This run uses the IHP SG13G2 PDK with a modified .lib file. The gates' delay, capacitance and power values were changed, so the results differ from those of the original IHP SG13G2. The other PDK files (.lef, .gds, wire RC) are unchanged.

[src/rtl/mul_div_unit.sv]
// ---------------------------------------------------------------------------
// mul_div_unit: iterative signed/unsigned multiply/divide into HI/LO, 1 bit/cycle.
// Optional macro MDU_EARLY_OUT_EN: multiplies stop once the multiplier is spent.
// Revision: 1.0
// ---------------------------------------------------------------------------
`default_nettype none

module mul_div_unit #(
  parameter int WIDTH = 32
) (
  input  logic             CLK,
  input  logic             nRST,
  input  logic             start,
  input  logic [1:0]       op,
  input  logic [WIDTH-1:0] op1,
  input  logic [WIDTH-1:0] op2,
  input  logic             flush,
  output logic             busy,
  output logic             done,
  output logic [WIDTH-1:0] hi,
  output logic [WIDTH-1:0] lo,
  output logic             flag_z,
  output logic             flag_dz
);

  localparam int CW = (WIDTH > 1) ? $clog2(WIDTH) : 1;

  typedef enum logic [1:0] {IDLE, PREP, RUN, FIX} state_t;

  state_t state, state_nx;

  logic [1:0]         op_q;
  logic [WIDTH-1:0]   a_q, b_q;
  logic [2*WIDTH-1:0] acc;   // product, or remainder in the low half
  logic [2*WIDTH-1:0] opa;   // shifted multiplicand, or divisor in the low half
  logic [WIDTH-1:0]   opb;   // remaining multiplier, or dividend/quotient
  logic [CW-1:0]      cnt;
  logic               neg_q, neg_r, dz_q;

  logic               is_div, a_neg, b_neg, div_zero, run_last, q_bit;
  logic [WIDTH-1:0]   a_mag, b_mag, quot_fix, rem_fix;
  logic [WIDTH:0]     shifted, diff;
  logic [2*WIDTH-1:0] acc_add, prod_fix;

  assign is_div   = op_q[1];
  assign a_neg    = op_q[0] & a_q[WIDTH-1];
  assign b_neg    = op_q[0] & b_q[WIDTH-1];
  assign a_mag    = a_neg ? -a_q : a_q;
  assign b_mag    = b_neg ? -b_q : b_q;
  assign div_zero = (b_q == '0);

  // Restoring divide step: bring in the next dividend bit and trial-subtract.
  assign shifted  = {acc[WIDTH-1:0], opb[WIDTH-1]};
  assign diff     = shifted - {1'b0, opa[WIDTH-1:0]};
  assign q_bit    = ~diff[WIDTH];

  assign acc_add  = acc + (opb[0] ? opa : '0);

  assign prod_fix = neg_q ? -acc : acc;
  assign quot_fix = neg_q ? -opb : opb;
  assign rem_fix  = neg_r ? -acc[WIDTH-1:0] : acc[WIDTH-1:0];

`ifdef MDU_EARLY_OUT_EN
  assign run_last = (cnt == CW'(WIDTH-1)) || (!is_div && (opb[WIDTH-1:1] == '0));
`else
  assign run_last = (cnt == CW'(WIDTH-1));
`endif

  assign busy = (state != IDLE);

  always_ff @(posedge CLK or negedge nRST) begin
    if (!nRST) state <= IDLE;
    else       state <= state_nx;
  end

  always_comb begin
    state_nx = state;
    case (state)
      IDLE:    if (start) state_nx = PREP;
      PREP:    state_nx = (is_div && div_zero) ? FIX : RUN;
      RUN:     if (run_last) state_nx = FIX;
      FIX:     state_nx = IDLE;
      default: state_nx = IDLE;
    endcase
    if (flush) state_nx = IDLE;
  end

  always_ff @(posedge CLK or negedge nRST) begin
    if (!nRST) begin
      op_q    <= '0;
      a_q     <= '0;
      b_q     <= '0;
      acc     <= '0;
      opa     <= '0;
      opb     <= '0;
      cnt     <= '0;
      neg_q   <= 1'b0;
      neg_r   <= 1'b0;
      dz_q    <= 1'b0;
      done    <= 1'b0;
      hi      <= '0;
      lo      <= '0;
      flag_z  <= 1'b0;
      flag_dz <= 1'b0;
    end else begin
      done <= (state == FIX) && !flush;
      case (state)
        IDLE: begin
          if (start && !flush) begin
            op_q <= op;
            a_q  <= op1;
            b_q  <= op2;
          end
        end
        PREP: begin
          neg_q <= a_neg ^ b_neg;
          neg_r <= a_neg;
          dz_q  <= is_div & div_zero;
          cnt   <= '0;
          acc   <= '0;
          if (is_div) begin
            opa <= {{WIDTH{1'b0}}, b_mag};
            opb <= a_mag;
          end else begin
            opa <= {{WIDTH{1'b0}}, a_mag};
            opb <= b_mag;
          end
        end
        RUN: begin
          cnt <= cnt + 1'b1;
          if (is_div) begin
            acc <= {{WIDTH{1'b0}}, q_bit ? diff[WIDTH-1:0] : shifted[WIDTH-1:0]};
            opb <= {opb[WIDTH-2:0], q_bit};
          end else begin
            acc <= acc_add;
            opa <= opa << 1;
            opb <= opb >> 1;
          end
        end
        FIX: begin
          if (!flush) begin
            flag_dz <= dz_q;
            if (dz_q) begin
              hi     <= a_q;
              lo     <= '1;
              flag_z <= 1'b0;
            end else if (is_div) begin
              hi     <= rem_fix;
              lo     <= quot_fix;
              flag_z <= (quot_fix == '0);
            end else begin
              hi     <= prod_fix[2*WIDTH-1:WIDTH];
              lo     <= prod_fix[WIDTH-1:0];
              flag_z <= (prod_fix[WIDTH-1:0] == '0);
            end
          end
        end
        default: ;
      endcase
    end
  end

endmodule

`default_nettype wire

[config.mk]
export PLATFORM = ihp-sg13g2
export DESIGN_NAME = mul_div_unit
export DESIGN_NICKNAME = d
export VERILOG_FILES = /design/src/rtl/mul_div_unit.sv
export SDC_FILE = /design/constraint.sdc
export NUM_CORES = 1
export LEC_CHECK = 0
export ABC_AREA = 1
export BUFFER_PORTS_ARGS = -buffer_cell sg13g2_buf_2
export CAP_MARGIN = 20
export CELL_PAD_IN_SITES_DETAIL_PLACEMENT = 0
export CELL_PAD_IN_SITES_GLOBAL_PLACEMENT = 1
export CORE_MARGIN = 20
export CORE_UTILIZATION = 46
export DETAILED_ROUTE_END_ITERATION = 12
export LIB_FILES = /design/modified/sg13g2_stdcell_typ_1p20V_25C.lib
export PLACE_DENSITY = 0.89
export SKIP_CTS_REPAIR_TIMING = 1
export SYNTH_ARGS = -nofsm -noshare
export SYNTH_HDL_FRONTEND = slang
export SYNTH_SLANG_ARGS = --single-unit
[constraint.sdc]
create_clock -name CLK -period 9.3 [get_ports CLK]
set_input_delay 0.465 -clock CLK [delete_from_list [all_inputs] [get_ports CLK]]
set_output_delay 0.465 -clock CLK [all_outputs]
set_load 0.05 [all_outputs]
[ihp-sg13g2_excerpts/config.mk]
# From ihp-sg13g2/config.mk (excerpt)
# A value set with ?= is a default, which the design's own settings replace.
export DONT_USE_CELLS += \
sg13g2_lgcp_1 \
sg13g2_sighold \
sg13g2_slgcp_1 \
sg13g2_dfrbp_2
export MIN_ROUTING_LAYER    ?= Metal2
export MAX_ROUTING_LAYER    ?= Metal5
[ihp-sg13g2_excerpts/tech.lef]
# From ihp-sg13g2/lef/sg13g2_tech.lef (excerpt)
LAYER Metal1
  TYPE ROUTING ;
  DIRECTION HORIZONTAL ;
  PITCH 0.42 ;
  WIDTH 0.16 ;
END Metal1
LAYER Metal2
  TYPE ROUTING ;
  DIRECTION VERTICAL ;
  PITCH 0.48 ;
  WIDTH 0.20 ;
END Metal2
LAYER Metal3
  TYPE ROUTING ;
  DIRECTION HORIZONTAL ;
  PITCH 0.42 ;
  WIDTH 0.20 ;
END Metal3
LAYER Metal4
  TYPE ROUTING ;
  DIRECTION VERTICAL ;
  PITCH 0.48 ;
  WIDTH 0.20 ;
END Metal4
LAYER Metal5
  TYPE ROUTING ;
  DIRECTION HORIZONTAL ;
  PITCH 0.42 ;
  WIDTH 0.20 ;
END Metal5
# From ihp-sg13g2/lef/sg13g2_stdcell.lef (excerpt)
SITE CoreSite
  CLASS CORE ;
  SIZE 0.48 BY 3.78 ;
END CoreSite
[ihp-sg13g2_excerpts/setRC.tcl]
# From ihp-sg13g2/setRC.tcl (excerpt)
# kohm/um and pF/um, for estimates until the routed wires are extracted.
set_layer_rc -layer Metal2 -resistance 2.53519E-03 -capacitance 1.69121E-04
set_layer_rc -layer Metal3 -resistance 1.54329E-03 -capacitance 1.82832E-04
set_layer_rc -layer Metal4 -resistance 6.31424E-04 -capacitance 1.66454E-04
set_layer_rc -layer Metal5 -resistance 6.84051E-04 -capacitance 8.57431E-05
set_wire_rc -signal -resistance 2.07259E-03 -capacitance 1.73072E-04
set_wire_rc -clock -resistance 2.48603E-03 -capacitance 1.44812E-04
[ihp-sg13g2_excerpts/modified/cells.lib]
/* modified .lib: these are not the original PDK's values */
/* An excerpt, not the whole library; the values are the modified ones that the flow read. It holds,
   for a selection of cell families, the type with the most instances after synthesis of the first
   run. Some cells of the worst setup path after layout of the first run are included. Delay tables
   are given for some arcs of that path, cut to the rows and columns near its slews and loads. Of an
   arc's conditions, only those that set its delay on the path are kept. The other tables are
   samples, cut to their first index points. Other cells, attributes and tables are omitted. */
/* /design/modified/sg13g2_stdcell_typ_1p20V_25C.lib (modified) */
library (sg13g2_stdcell_typ_1p20V_25C) {
  delay_model : table_lookup;
  capacitive_load_unit (1,pf);
  leakage_power_unit : "1pW";
  time_unit : "1ns";
  voltage_unit : "1V";
  nom_voltage : 1.2;
  power_lut_template (POWER_7x7ds1) {
    variable_1 : input_transition_time;
    variable_2 : total_output_net_capacitance;
  }
  lu_table_template (TIMING_DELAY_7x7ds1) {
    variable_1 : input_net_transition;
    variable_2 : total_output_net_capacitance;
  }
  power_lut_template (passive_POWER_7x1ds1) {
    variable_1 : input_transition_time;
  }
  cell (sg13g2_a21oi_1) {
    area : 9.072;
    cell_leakage_power : 206.059;
    pin (Y) {
      direction : "output";
      function : "!((A1*A2)+B1)";
      timing () {
        related_pin : "A1";
        timing_sense : negative_unate;
        timing_type : combinational;
        cell_fall (TIMING_DELAY_7x7ds1) {
          index_1 ("0.0186, 0.0966, 0.174, 0.3294, 0.6408");
          index_2 ("0.001, 0.0234, 0.039");
          values ( \
            "0.0477795, 0.162475, 0.239947", \
            "0.0830454, 0.213307, 0.291478", \
            "0.105108, 0.258016, 0.340535", \
            "0.135671, 0.32882, 0.424936", \
            "0.178332, 0.434461, 0.555764" \
          );
        }
      }
      internal_power () {
        related_pin : "B1";
        rise_power (POWER_7x7ds1) {
          index_1 ("0.0186, 0.0966, 0.174");
          index_2 ("0.001, 0.0234, 0.039");
          values ( \
            "0.00246935, 0.00296204, 0.00291659", \
            "0.0024039, 0.00268801, 0.0027409", \
            "0.00257347, 0.00260372, 0.00266924" \
          );
        }
      }
    }
    pin (A1) {
      direction : "input";
      capacitance : 0.00304406;
    }
    pin (A2) {
      direction : "input";
      capacitance : 0.00307998;
    }
    pin (B1) {
      direction : "input";
      capacitance : 0.00290707;
    }
  }
  cell (sg13g2_and2_1) {
    area : 9.072;
    cell_leakage_power : 272.468;
    pin (X) {
      direction : "output";
      function : "(A*B)";
      timing () {
        related_pin : "A";
        timing_sense : positive_unate;
        timing_type : combinational;
        cell_rise (TIMING_DELAY_7x7ds1) {
          index_1 ("0.0186, 0.0966");
          index_2 ("0.001, 0.0234, 0.039");
          values ( \
            "0.104087, 0.212079, 0.280692", \
            "0.154625, 0.264145, 0.332639" \
          );
        }
      }
    }
    pin (A) {
      direction : "input";
      capacitance : 0.0020849;
    }
    pin (B) {
      direction : "input";
      capacitance : 0.00207962;
    }
  }
  cell (sg13g2_buf_1) {
    area : 7.2576;
    cell_leakage_power : 182.023;
    pin (X) {
      direction : "output";
      function : "A";
      timing () {
        related_pin : "A";
        timing_sense : positive_unate;
        timing_type : combinational;
        cell_fall (TIMING_DELAY_7x7ds1) {
          index_1 ("0.0186, 0.0966");
          index_2 ("0.0234, 0.039");
          values ( \
            "0.152126, 0.201311", \
            "0.200412, 0.24969" \
          );
        }
      }
    }
    pin (A) {
      direction : "input";
      capacitance : 0.00269343;
    }
  }
  cell (sg13g2_dfrbpq_1) {
    area : 48.9888;
    cell_leakage_power : 495.201;
    pin (Q) {
      direction : "output";
      function : "IQ";
      timing () {
        related_pin : "CLK";
        timing_sense : non_unate;
        timing_type : rising_edge;
        cell_fall (TIMING_DELAY_7x7ds1) {
          index_1 ("0.0186, 0.0966");
          index_2 ("0.001, 0.0234, 0.039");
          values ( \
            "0.205199, 0.278127, 0.324162", \
            "0.255219, 0.328314, 0.374532" \
          );
        }
      }
    }
    pin (CLK) {
      direction : "input";
      capacitance : 0.00240962;
      internal_power () {
        rise_power (passive_POWER_7x1ds1) {
          index_1 ("0.0186, 0.0966");
          values ( \
            "0.0131457, 0.012686" \
          );
        }
      }
    }
    pin (D) {
      direction : "input";
      capacitance : 0.00123507;
    }
    pin (RESET_B) {
      direction : "input";
      capacitance : 0.00442539;
    }
    ff (IQ,IQN) {
      clear : "RESET_B'";
      clocked_on : "CLK";
      next_state : "D";
    }
  }
  cell (sg13g2_inv_1) {
    area : 5.4432;
    cell_leakage_power : 69.3035;
    pin (Y) {
      direction : "output";
      function : "!(A)";
      timing () {
        related_pin : "A";
        timing_sense : negative_unate;
        timing_type : combinational;
        cell_rise (TIMING_DELAY_7x7ds1) {
          index_1 ("0.0966, 0.174, 0.3294");
          index_2 ("0.001, 0.0234");
          values ( \
            "0.0545718, 0.174509", \
            "0.0677592, 0.220611", \
            "0.0841865, 0.291929" \
          );
        }
      }
    }
    pin (A) {
      direction : "input";
      capacitance : 0.00243733;
    }
  }
  cell (sg13g2_mux2_1) {
    area : 18.144;
    cell_leakage_power : 453.264;
    pin (X) {
      direction : "output";
      function : "(!S*A0)+(S*A1)";
      timing () {
        related_pin : "A0";
        timing_sense : positive_unate;
        timing_type : combinational;
        cell_rise (TIMING_DELAY_7x7ds1) {
          index_1 ("0.0186, 0.0966, 0.174");
          index_2 ("0.001, 0.0234, 0.039");
          values ( \
            "0.0800954, 0.151691, 0.196694", \
            "0.1161, 0.188033, 0.233133", \
            "0.1406, 0.213439, 0.258684" \
          );
        }
      }
    }
    pin (A0) {
      direction : "input";
      capacitance : 0.0025303;
    }
    pin (A1) {
      direction : "input";
      capacitance : 0.002625;
    }
    pin (S) {
      direction : "input";
      capacitance : 0.00459578;
    }
  }
  cell (sg13g2_nand2_1) {
    area : 7.2576;
    cell_leakage_power : 89.3702;
    pin (Y) {
      direction : "output";
      function : "!(A*B)";
    }
    pin (A) {
      direction : "input";
      capacitance : 0.0026262;
    }
    pin (B) {
      direction : "input";
      capacitance : 0.00271009;
    }
  }
  cell (sg13g2_nand2b_2) {
    area : 14.5152;
    pin (Y) {
      direction : "output";
      function : "!(!A_N*B)";
      timing () {
        related_pin : "B";
        timing_sense : negative_unate;
        timing_type : combinational;
        cell_fall (TIMING_DELAY_7x7ds1) {
          index_1 ("0.174, 0.3294");
          index_2 ("0.001, 0.0468");
          values ( \
            "0.113258, 0.387759", \
            "0.143097, 0.49388" \
          );
        }
      }
    }
    pin (A_N) {
      direction : "input";
      capacitance : 0.00200171;
    }
    pin (B) {
      direction : "input";
      capacitance : 0.00511025;
    }
  }
  cell (sg13g2_nor2_1) {
    area : 7.2576;
    cell_leakage_power : 149.262;
    pin (Y) {
      direction : "output";
      function : "!(A+B)";
      timing () {
        related_pin : "B";
        timing_sense : negative_unate;
        timing_type : combinational;
        cell_rise (TIMING_DELAY_7x7ds1) {
          index_1 ("0.0966, 0.174");
          index_2 ("0.001, 0.0234");
          values ( \
            "0.0740642, 0.258049", \
            "0.0897562, 0.30029" \
          );
        }
      }
    }
    pin (A) {
      direction : "input";
      capacitance : 0.00319271;
    }
    pin (B) {
      direction : "input";
      capacitance : 0.00306501;
    }
  }
  cell (sg13g2_o21ai_1) {
    area : 9.072;
    cell_leakage_power : 225.419;
    pin (Y) {
      direction : "output";
      function : "!((A1+A2)*B1)";
      timing () {
        related_pin : "A2";
        timing_sense : negative_unate;
        timing_type : combinational;
        cell_rise (TIMING_DELAY_7x7ds1) {
          index_1 ("0.0186, 0.0966, 0.174, 0.3294");
          index_2 ("0.001, 0.0234, 0.039");
          values ( \
            "0.064917, 0.240164, 0.359347", \
            "0.0975661, 0.279711, 0.399285", \
            "0.120482, 0.318342, 0.438402", \
            "0.153542, 0.390156, 0.517291" \
          );
        }
      }
      internal_power () {
        related_pin : "B1";
        rise_power (POWER_7x7ds1) {
          index_1 ("0.0186, 0.0966, 0.174");
          index_2 ("0.001, 0.0234, 0.039");
          values ( \
            "0.00160531, 0.00209212, 0.00208489", \
            "0.00145993, 0.00186839, 0.00190533", \
            "0.00160048, 0.00173127, 0.00186052" \
          );
        }
      }
    }
    pin (A1) {
      direction : "input";
      capacitance : 0.00276467;
    }
    pin (A2) {
      direction : "input";
      capacitance : 0.00273929;
    }
    pin (B1) {
      direction : "input";
      capacitance : 0.0026319;
    }
  }
  cell (sg13g2_or2_1) {
    area : 9.072;
    cell_leakage_power : 120.64;
    pin (X) {
      direction : "output";
      function : "(A+B)";
      timing () {
        related_pin : "A";
        timing_sense : positive_unate;
        timing_type : combinational;
        cell_rise (TIMING_DELAY_7x7ds1) {
          index_1 ("0.0186, 0.0966, 0.174");
          index_2 ("0.001, 0.0234, 0.039");
          values ( \
            "0.0665127, 0.144362, 0.195613", \
            "0.110366, 0.188833, 0.240147", \
            "0.138646, 0.21814, 0.269405" \
          );
        }
      }
    }
    pin (A) {
      direction : "input";
      capacitance : 0.00291312;
    }
    pin (B) {
      direction : "input";
      capacitance : 0.0027106;
    }
  }
  cell (sg13g2_xnor2_1) {
    area : 14.5152;
    cell_leakage_power : 185.029;
    pin (Y) {
      direction : "output";
      function : "!(A^B)";
      timing () {
        related_pin : "B";
        timing_sense : positive_unate;
        timing_type : combinational;
        when : "A";
        cell_rise (TIMING_DELAY_7x7ds1) {
          index_1 ("0.0966, 0.174, 0.3294");
          index_2 ("0.001, 0.0234, 0.039");
          values ( \
            "0.109361, 0.183842, 0.230936", \
            "0.13263, 0.208085, 0.255406", \
            "0.165498, 0.243675, 0.290767" \
          );
        }
      }
    }
    pin (A) {
      direction : "input";
      capacitance : 0.00562179;
    }
    pin (B) {
      direction : "input";
      capacitance : 0.00508831;
    }
  }
}
Results with the modified .lib:
Use of the excerpt's cells after synthesis of the first run
Instances and area: o21ai_1 (count 544, area 4935.2 µm²); inv_1 (count 462, area 2514.8 µm²); a21oi_1 (count 392, area 3556.2 µm²); nand2_1 (count 324, area 2351.5 µm²); nor2_1 (count 322, area 2336.9 µm²); dfrbpq_1 (count 303, area 14843.6 µm²); buf_1 (count 214, area 1553.1 µm²); xnor2_1 (count 179, area 2598.2 µm²); mux2_1 (count 32, area 580.6 µm²); and2_1 (count 9, area 81.6 µm²); or2_1 (count 2, area 18.1 µm²); nand2b_2 (count 1, area 14.5 µm²); other types (23) (count 469, area 5021.9 µm²); all cells (count 3253, area 40406.3 µm²).

Worst setup path after layout of the first run, arc by arc
With extracted wires. A load is pins plus wire; the timer also models wire resistance, so a delay can differ from the table's value at that load.

Kind: register to register. Clock arrival at the launching flip-flop: 0.4350 ns.

Arc by arc: dfrbpq_1 (pins CLK -> Q, edges rise -> fall, input wire delay 0.0000 ns, input transition 0.0354 ns, output load 0.0151 pF, arc delay 0.2617 ns, arrival at the output 0.6967 ns); buf_1 (pins A -> X, edges fall -> fall, input wire delay 0.0001 ns, input transition 0.0722 ns, output load 0.0338 pF, arc delay 0.2177 ns, arrival at the output 0.9146 ns); inv_1 (pins A -> Y, edges fall -> rise, input wire delay 0.0005 ns, input transition 0.1554 ns, output load 0.0056 pF, arc delay 0.0946 ns, arrival at the output 1.0097 ns); nand2_2 (pins B -> Y, edges rise -> fall, input wire delay 0.0000 ns, input transition 0.0736 ns, output load 0.0148 pF, arc delay 0.1563 ns, arrival at the output 1.1661 ns); nor2_2 (pins B -> Y, edges fall -> rise, input wire delay 0.0002 ns, input transition 0.1304 ns, output load 0.0120 pF, arc delay 0.1272 ns, arrival at the output 1.2935 ns); nand2_2 (pins A -> Y, edges rise -> fall, input wire delay 0.0001 ns, input transition 0.1042 ns, output load 0.0127 pF, arc delay 0.1531 ns, arrival at the output 1.4467 ns); nor2_2 (pins B -> Y, edges fall -> rise, input wire delay 0.0001 ns, input transition 0.1190 ns, output load 0.0124 pF, arc delay 0.1255 ns, arrival at the output 1.5723 ns); nand2_2 (pins A -> Y, edges rise -> fall, input wire delay 0.0001 ns, input transition 0.1035 ns, output load 0.0125 pF, arc delay 0.1514 ns, arrival at the output 1.7238 ns); nor2_2 (pins B -> Y, edges fall -> rise, input wire delay 0.0001 ns, input transition 0.1181 ns, output load 0.0131 pF, arc delay 0.1284 ns, arrival at the output 1.8523 ns); nand2_2 (pins A -> Y, edges rise -> fall, input wire delay 0.0001 ns, input transition 0.1065 ns, output load 0.0137 pF, arc delay 0.1593 ns, arrival at the output 2.0117 ns); nor2_2 (pins B -> Y, edges fall -> rise, input wire delay 0.0001 ns, input transition 0.1223 ns, output load 0.0124 pF, arc delay 0.1268 ns, arrival at the output 2.1386 ns); nand2_2 (pins A -> Y, edges rise -> fall, input wire delay 0.0001 ns, input transition 0.1044 ns, output load 0.0132 pF, arc delay 0.1556 ns, arrival at the output 2.2943 ns); [12 not listed]; nor4_2 (pins D -> Y, edges fall -> rise, input wire delay 0.0002 ns, input transition 0.1592 ns, output load 0.0157 pF, arc delay 0.2447 ns, arrival at the output 4.2784 ns); nand2_2 (pins A -> Y, edges rise -> fall, input wire delay 0.0002 ns, input transition 0.2514 ns, output load 0.0177 pF, arc delay 0.2420 ns, arrival at the output 4.5206 ns); nor4_2 (pins D -> Y, edges fall -> rise, input wire delay 0.0003 ns, input transition 0.1853 ns, output load 0.0124 pF, arc delay 0.2265 ns, arrival at the output 4.7474 ns); nand2_2 (pins A -> Y, edges rise -> fall, input wire delay 0.0001 ns, input transition 0.2230 ns, output load 0.0186 pF, arc delay 0.2371 ns, arrival at the output 4.9846 ns); nor4_2 (pins D -> Y, edges fall -> rise, input wire delay 0.0002 ns, input transition 0.1821 ns, output load 0.0214 pF, arc delay 0.2980 ns, arrival at the output 5.2829 ns); nand2b_2 (pins B -> Y, edges rise -> fall, input wire delay 0.0004 ns, input transition 0.3069 ns, output load 0.0216 pF, arc delay 0.2914 ns, arrival at the output 5.5747 ns); nor4_2 (pins D -> Y, edges fall -> rise, input wire delay 0.0004 ns, input transition 0.2283 ns, output load 0.0244 pF, arc delay 0.3376 ns, arrival at the output 5.9126 ns); a21oi_1 (pins A1 -> Y, edges rise -> fall, input wire delay 0.0007 ns, input transition 0.3434 ns, output load 0.0096 pF, arc delay 0.2126 ns, arrival at the output 6.1259 ns); nor2_1 (pins B -> Y, edges fall -> rise, input wire delay 0.0001 ns, input transition 0.1506 ns, output load 0.0068 pF, arc delay 0.1375 ns, arrival at the output 6.2635 ns); xnor2_1 (pins B -> Y, edges rise -> rise, input wire delay 0.0001 ns, input transition 0.1169 ns, output load 0.0038 pF, arc delay 0.1249 ns, arrival at the output 6.3884 ns); a21oi_1 (pins A1 -> Y, edges rise -> fall, input wire delay 0.0000 ns, input transition 0.0870 ns, output load 0.0073 pF, arc delay 0.1146 ns, arrival at the output 6.5031 ns); o21ai_1 (pins A2 -> Y, edges fall -> rise, input wire delay 0.0001 ns, input transition 0.1238 ns, output load 0.0038 pF, arc delay 0.1288 ns, arrival at the output 6.6320 ns).

Arrival: 6.6320 ns. Data required time: 9.5455 ns. Path slack: 2.9136 ns.

Results with the modified .lib:
==> results of run 1 <==
## critical path, delay by kind of cell, from the launching register on
family,cells,cell delay (ns)
simple gates,29,5.05
compound gates,3,0.45
buf+inv,2,0.31
flops,1,0.26
xor+xnor,1,0.12
## through the flow
stage                     hold WS, ns  area [µm²]
after floorplan                 0.348       40400
after global placement          0.379       41700
after detailed placement        0.384       41700
after CTS                       0.168       43900
after global routing            0.188       43900
final                           0.250       43900
## power by group through the flow
stage,sequential [µW],combinational [µW],clock [µW]
6_report,3040,2800,1390
3_3_place_gp,3050,2710,0
5_1_grt,3070,3040,1430
3_5_place_dp,3050,2730,0
2_1_floorplan,3020,1910,0
4_1_cts,3030,2740,1380
## state kept, by name, indices dropped and copies added, names as in the netlist
register / count
opa: 64
lo: 32
dz_q: 1
a_q: 32
state: 2
hi: 32
flag_dz: 1
neg_q: 1
opb: 32
acc: 64
neg_r: 1
flag_z: 1
cnt: 5
done: 1
op_q: 2
b_q: 32
## logic make-up (layout without fill, tap and decap cells)
| logic type | after synthesis | after routing | share of synthesized area (%) |
|---|---|---|---|
| multiplexers | 32 | 32 | 1.44 |
| buffers and inverters | 723 | 937 | 11.3 |
| AO/OA/AOI/OAI | 1081 | 1081 | 25.2 |
| AND/OR/NAND/NOR | 912 | 912 | 18.1 |
| flip-flops | 303 | 303 | 36.7 |
| XOR/XNOR | 202 | 202 | 7.26 |
## layer usage
layer	part of all wire, %	track usage, %	vias up
Metal5	0.20	0.0394	-
Metal1	-	-	11338
Metal2	44	25.4	10411
Metal3	51	21.8	725
Metal4	5.3	0.413	17
## cell type report
class	instances	area share, %
Clock buffer	49	5.06
Multi-Input combinational cell	2227	47.8
Clock inverter	1	0.0124
Inverter	471	5.87
Sequential cell	303	33.8
Timing Repair Buffer	416	7.44
## placed cells by master, fill, tap and decap left out, types with 4 or more instances in the layout
cell type and count:
a21o_1 12, a21oi_1 392, a221oi_1 25, a22oi_1 106, and2_1 9, buf_1 279, buf_16 49, buf_2 137
dfrbpq_1 303, inv_1 463, inv_2 9, mux2_1 32, nand2_1 324, nand2_2 15, nand2b_1 13, nand3_1 12
nand3b_1 4, nor2_1 322, nor2_2 13, nor2b_1 58, nor3_1 109, nor4_1 17, nor4_2 6, o21ai_1 544
xnor2_1 179, xor2_1 23
## worst paths after layout
path                                              to  cells past startpoint
max in group asynchronous        opb[29]$_DFFE_PN0P_                      7
worst min register to register   opa[63]$_DFFE_PN0P_                      2
worst min-delay path            state[1]$_DFFE_PN0P_                      2
min in group asynchronous         b_q[8]$_DFFE_PN0P_                      1
worst max register to register    hi[23]$_DFFE_PN0P_                     35
worst max-delay path              hi[23]$_DFFE_PN0P_                     35
==> summary.md, run 1 <==
| Metric | Value |
|---|---|
| HP Class | primary input to register |
| Worst Max-Slew Pin Slew | 1.04 ns |
| Initial Util | 46.9% |
| Cells after DPL | 3417 |
| Clock Sinks | 303 |
| Worst EP required | 9.55 ns |
| Max-fanout violation count | 0 |
| Slowest CP cell | nor4_2 |
| CP Capture Type | register |
| Gr usage total | 11.8% |
| Multi-input combinational cell area | 21000 µm² |
| Sequential fraction of the synthesis area | 36.7% |
| R2R Path Start | acc[2]$_DFFE_PN0P_ |
| Layout cell share with drive strength beyond 1 | 6.78% |
| Vias in the first global route | 22294 |
| CTS clk-pin slew, worst paths | 0.04 ns |
| Initial antenna violation count | 0 |
| Final HPWL DP | 86.1 mm |
| Final RePlAce weighted congestion | 0.563 |
| Die Wd | 336 µm |
| Drt drc | 0 |
| Run status | complete, no violations |
| Final hold violations | 0 |
| Tcrit/Tclk final | 68.7% |
| IO Pins | 138 |
| Max FO, Critical Path | 7 |
| TritonCTS clock tree | built |
| Post-synth top area share | 36.7% |
| Yosys cell types | 35 |
| DR WL/cell | 30.1 µm |
| Leakage | 3.34 µW |
| Most frequent cell after synthesis | o21ai_1 |
| Metal4 Routed Length | 5.52 mm |
| Syn Inst Count | 3253 |
| Final Core Density | 51.0% |
| Vias | 22491 |
| Die Ht | 336 µm |
| Layout net count | 3536 |
| Syn Area/Cell | 12.4 µm² |
| Synthesized cell area | 40400 µm² |
| Avg Vias per Cell | 6.49 |
| Synthesis Warnings | 1 |
| CP max stage delay | 0.34 ns |
| DP Worst Slack | 3.07 ns |
| Net count after synthesis | 3323 |
| Metal3 WL post-DR | 53.3 mm |
| Slew headroom | 58.4% |
| Cell Count, Final, Fillers Out | 3467 |
| Combinational Power Share | 38.7% |
| CTS Buf Count | 47 |
| Switch Pwr | 2510 µW |
| Max-cap violation count | 0 |
| Min Tclk post-route | 6.39 ns |
| PortBufs | 137 |
| Area Overhead vs Synth | 8.71% |
| Area of the die | 113000 µm² |
| Largest cells by area after synthesis | dfrbpq_1 (37%), o21ai_1 (12%), a21oi_1 (8.8%), xnor2_1 (6.4%), inv_1 (6.2%) |
| Clock latency on the worst-skew pair | 0.44 ns |
| Clk_skew | 0.0171 ns |
| Part of the power in the clock network | 19.2% |
| Top cells by count, synth | o21ai_1 (544), inv_1 (462), a21oi_1 (392) |
| Wire length of the first global-routing pass | 156 mm |
| Largest net degree at the start of global routing | 9 |
| Area of the core | 86200 µm² |
| Slew Limit Fails | 0 |
| Int Power | 4720 µW |
| # diodes | 0 |
| N_taps | 0 |
| Switching portion of total power | 34.7% |
| RSZ-0062 raised after global routing | no |
| CTS root buffer | buf_16 |
| Routed Antenna Nets | 0 |
| Maximum vdd drop | 0.00592 V |
| Pre-antenna DRT Iters | 7 |
| Power Total | 7230 µW |
| Seq cells post-synth | 303 |
| H-tree levels | 3 |
| Metal2 WL | 45.4 mm |
| Filler cell count | 5241 |
| TNS Setup | 0 ns |
| Setup crit start kind | register |
| Core Rows | 77 |
| Finish-stage setup viols | 0 |
| Post-synth top flop | dfrbpq_1 |
| PwrDens | 165 nW/µm² |
| Crit path launch | acc[2]$_DFFE_PN0P_ |
| Clk buf depth | 3 |
| Initial DRC Count | 1542 |
| Reg area | 14800 µm² |
| Arrival time at the worst endpoint | 6.63 ns |
| Grt total ovfl | 0 |
| Highest clock rate | 157 MHz |
| Crit path kind | register to register |
| Most used cell along the critical path | nand2_2 |
| Leading area contributor after synthesis | dfrbpq_1 |
| Sequential power share | 42.1% |
| Total wire length | 104 mm |
| Hold Crit Start | flush |
| Final worst slack | 2.91 ns |
| Flop2flop setup slack | 2.91 ns |
Power figures use the tool's default switching activity.
==> run 2, diff against run 1 <==
- clock period: 9.3 -> 6.5 ns (I/O delays scaled with it)
Results with the modified .lib:
==> run 2 against run 1 <==
Net effect: combinational power rose by 44%; final cell count grew 0.81%; via count rose by 0.52%; hold slack lost 0.18 ns; power is 44% higher; sequential share of layout area decreased by 0.18 points; sequential power grew 43%; non-clock buffer count grew 28; register-to-register slack worse by 2.6 ns; largest power group unchanged.
==> summary.md, run 2 (synthesis results as in run 1) <==
| Metric | Value |
|---|---|
| CTS Buf Count | 47 |
| Worst r2r path cells | 35 |
| CTS clk-pin slew, worst paths | 0.04 ns |
| PortBufs | 137 |
| HP Class | primary input to register |
| Max-cap violation count | 0 |
| Largest registers | acc (64), opa (64) |
| IO Pins | 138 |
| Total wire length | 105 mm |
| Routed Antenna Nets | 0 |
| Layout cell share with drive strength beyond 1 | 7.01% |
| Grt total ovfl | 0 |
| Max FO, Critical Path | 8 |
| Area after DPL | 41800 µm² |
| Core Rows | 77 |
| Slew headroom | 57.4% |
| Hold WS | 0.0739 ns |
| Area of the die | 113000 µm² |
| Largest net degree at the start of global routing | 9 |
| PwrDens | 235 nW/µm² |
| Vias | 22607 |
| CP max stage delay | 0.36 ns |
| Area Overhead vs Synth | 9.32% |
| Critical R2R Capture | hi[29]$_DFFE_PN0P_ |
| Maximum vdd drop | 0.00523 V |
| Flop2flop setup slack | 0.34 ns |
| Die Wd | 336 µm |
| Setup crit end | hi[29]$_DFFE_PN0P_ |
| Slew Limit Fails | 0 |
| Area of the core | 86200 µm² |
| Final Core Density | 51.2% |
| Switch Pwr | 3600 µW |
| Switching portion of total power | 34.7% |
| R2R Path Start | acc[0]$_DFFE_PN0P_ |
| Slowest CP cell | nor4_2 |
| Initial antenna violation count | 0 |
| Reg area | 14800 µm² |
| Gr usage total | 12.0% |
| Crit path kind | register to register |
| Clock Sinks | 303 |
| Initial DRC Count | 1397 |
| Die Ht | 336 µm |
| CTS root buffer | buf_16 |
| Min Tclk post-route | 6.16 ns |
| DR WL/cell | 30.0 µm |
| Post-route cell area | 44200 µm² |
| Part of the power in the clock network | 19.2% |
| Most used cell along the critical path | nand2_2 |
| Finish-stage setup viols | 0 |
| CP Capture Type | register |
| N_taps | 0 |
| Final HPWL DP | 86.0 mm |
| Multi-input combinational cell area | 21000 µm² |
| Drt drc | 0 |
| Pre-antenna DRT Iters | 5 |
| Clock latency on the worst-skew pair | 0.45 ns |
| Int Power | 6780 µW |
| Final RePlAce weighted congestion | 0.567 |
| Leakage | 3.35 µW |
| TritonCTS clock tree | built |
| TNS Setup | 0 ns |
| Wire length of the first global-routing pass | 157 mm |
| Crit path launch | acc[0]$_DFFE_PN0P_ |
| Clk_skew | 0.0191 ns |
| Vias in the first global route | 22382 |
| Worst EP required | 6.77 ns |
| Tcrit/Tclk final | 94.8% |
| H-tree levels | 3 |
| # diodes | 0 |
| Commonest non-fill, non-tap cell in the layout | o21ai_1 |
| Arrival time at the worst endpoint | 6.44 ns |
| Layout net count | 3564 |
| Sequential power share | 42.0% |
| Filler cell count | 5147 |
| Run status | complete, no violations |
| Avg Vias per Cell | 6.47 |
| Worst Max-Slew Pin Slew | 1.07 ns |
| Combinational Power Share | 38.9% |
| Setup crit start kind | register |
| Highest clock rate | 162 MHz |
| Initial Util | 46.9% |
| Clk buf depth | 3 |
| Max-fanout violation count | 0 |
| Final hold violations | 0 |
| Most frequent cells in the layout | o21ai_1 (544), inv_1 (463), a21oi_1 (391) |
-- run 2: cell count changes in the layout (fill, tap and decap cells not counted), sizes merged --
cell | previous run | this run
buf | 465 | 493
-- run 2: critical path, delay by kind of cell, from the launching register on --
family | cells | cell delay [ns]
xor gates and xnor gates | 1 | 0.13
and+or+nand+nor | 30 | 4.91
DFF | 1 | 0.31
AOI/OAI and AO/OA | 3 | 0.43
buffers and inverters | 1 | 0.18
-- run 2: layout make-up --
type	count	area share, %
multi-input cells	2227	47.6
repair buffers	444	7.89
clock inverters	1	0.0123
inverters	471	5.84
clock buffers	49	5.03
flip-flops and latches	303	33.6
-- run 2: layer usage --
| metal | GRT usage [%] | up-vias | routed length [µm] |
|---|---|---|---|
| Metal3 | 22.1 | 748 | 53100 |
| Metal2 | 25.7 | 10440 | 46200 |
| Metal1 | - | 11393 | - |
| Metal4 | 0.162 | 26 | 4880 |
| Metal5 | 0.233 | - | 663 |
-- run 2: metrics by stage --
stage / setup WS [ns] / power (µW) / std cells
2_1_floorplan: 1.14 / 7050 / 3253
3_3_place_gp: 0.562 / 8270 / 3428
3_5_place_dp: 0.398 / 8290 / 3428
4_1_cts: 0.423 / 10300 / 3478
5_1_grt: -0.130 / 10800 / 3495
6_report: 0.339 / 10400 / 3495
-- run 2: how the worst min path moves through the flow --
stage	start	endpoint	slack, ns	depth (start not counted)
6_report	flush	state[1]$_DFFE_PN0P_	0.07	2
3_5_place_dp	cnt[3]$_DFFE_PN0P_	cnt[3]$_DFFE_PN0P_	0.38	1
2_1_floorplan	cnt[3]$_DFFE_PN0P_	cnt[3]$_DFFE_PN0P_	0.35	1
4_1_cts	flush	state[1]$_DFFE_PN0P_	0.02	2
3_3_place_gp	cnt[3]$_DFFE_PN0P_	cnt[3]$_DFFE_PN0P_	0.37	1
5_1_grt	op1[28]	a_q[28]$_DFFE_PN0P_	0.02	2
-- run 2: power groups by stage --
stage	clock (µW)	sequential (µW)	combinational (µW)
finish	1990	4360	4030
global route	2050	4410	4390
CTS	1980	4340	3930
detailed placement	0	4370	3920
global placement	0	4360	3900
floorplan	0	4330	2730
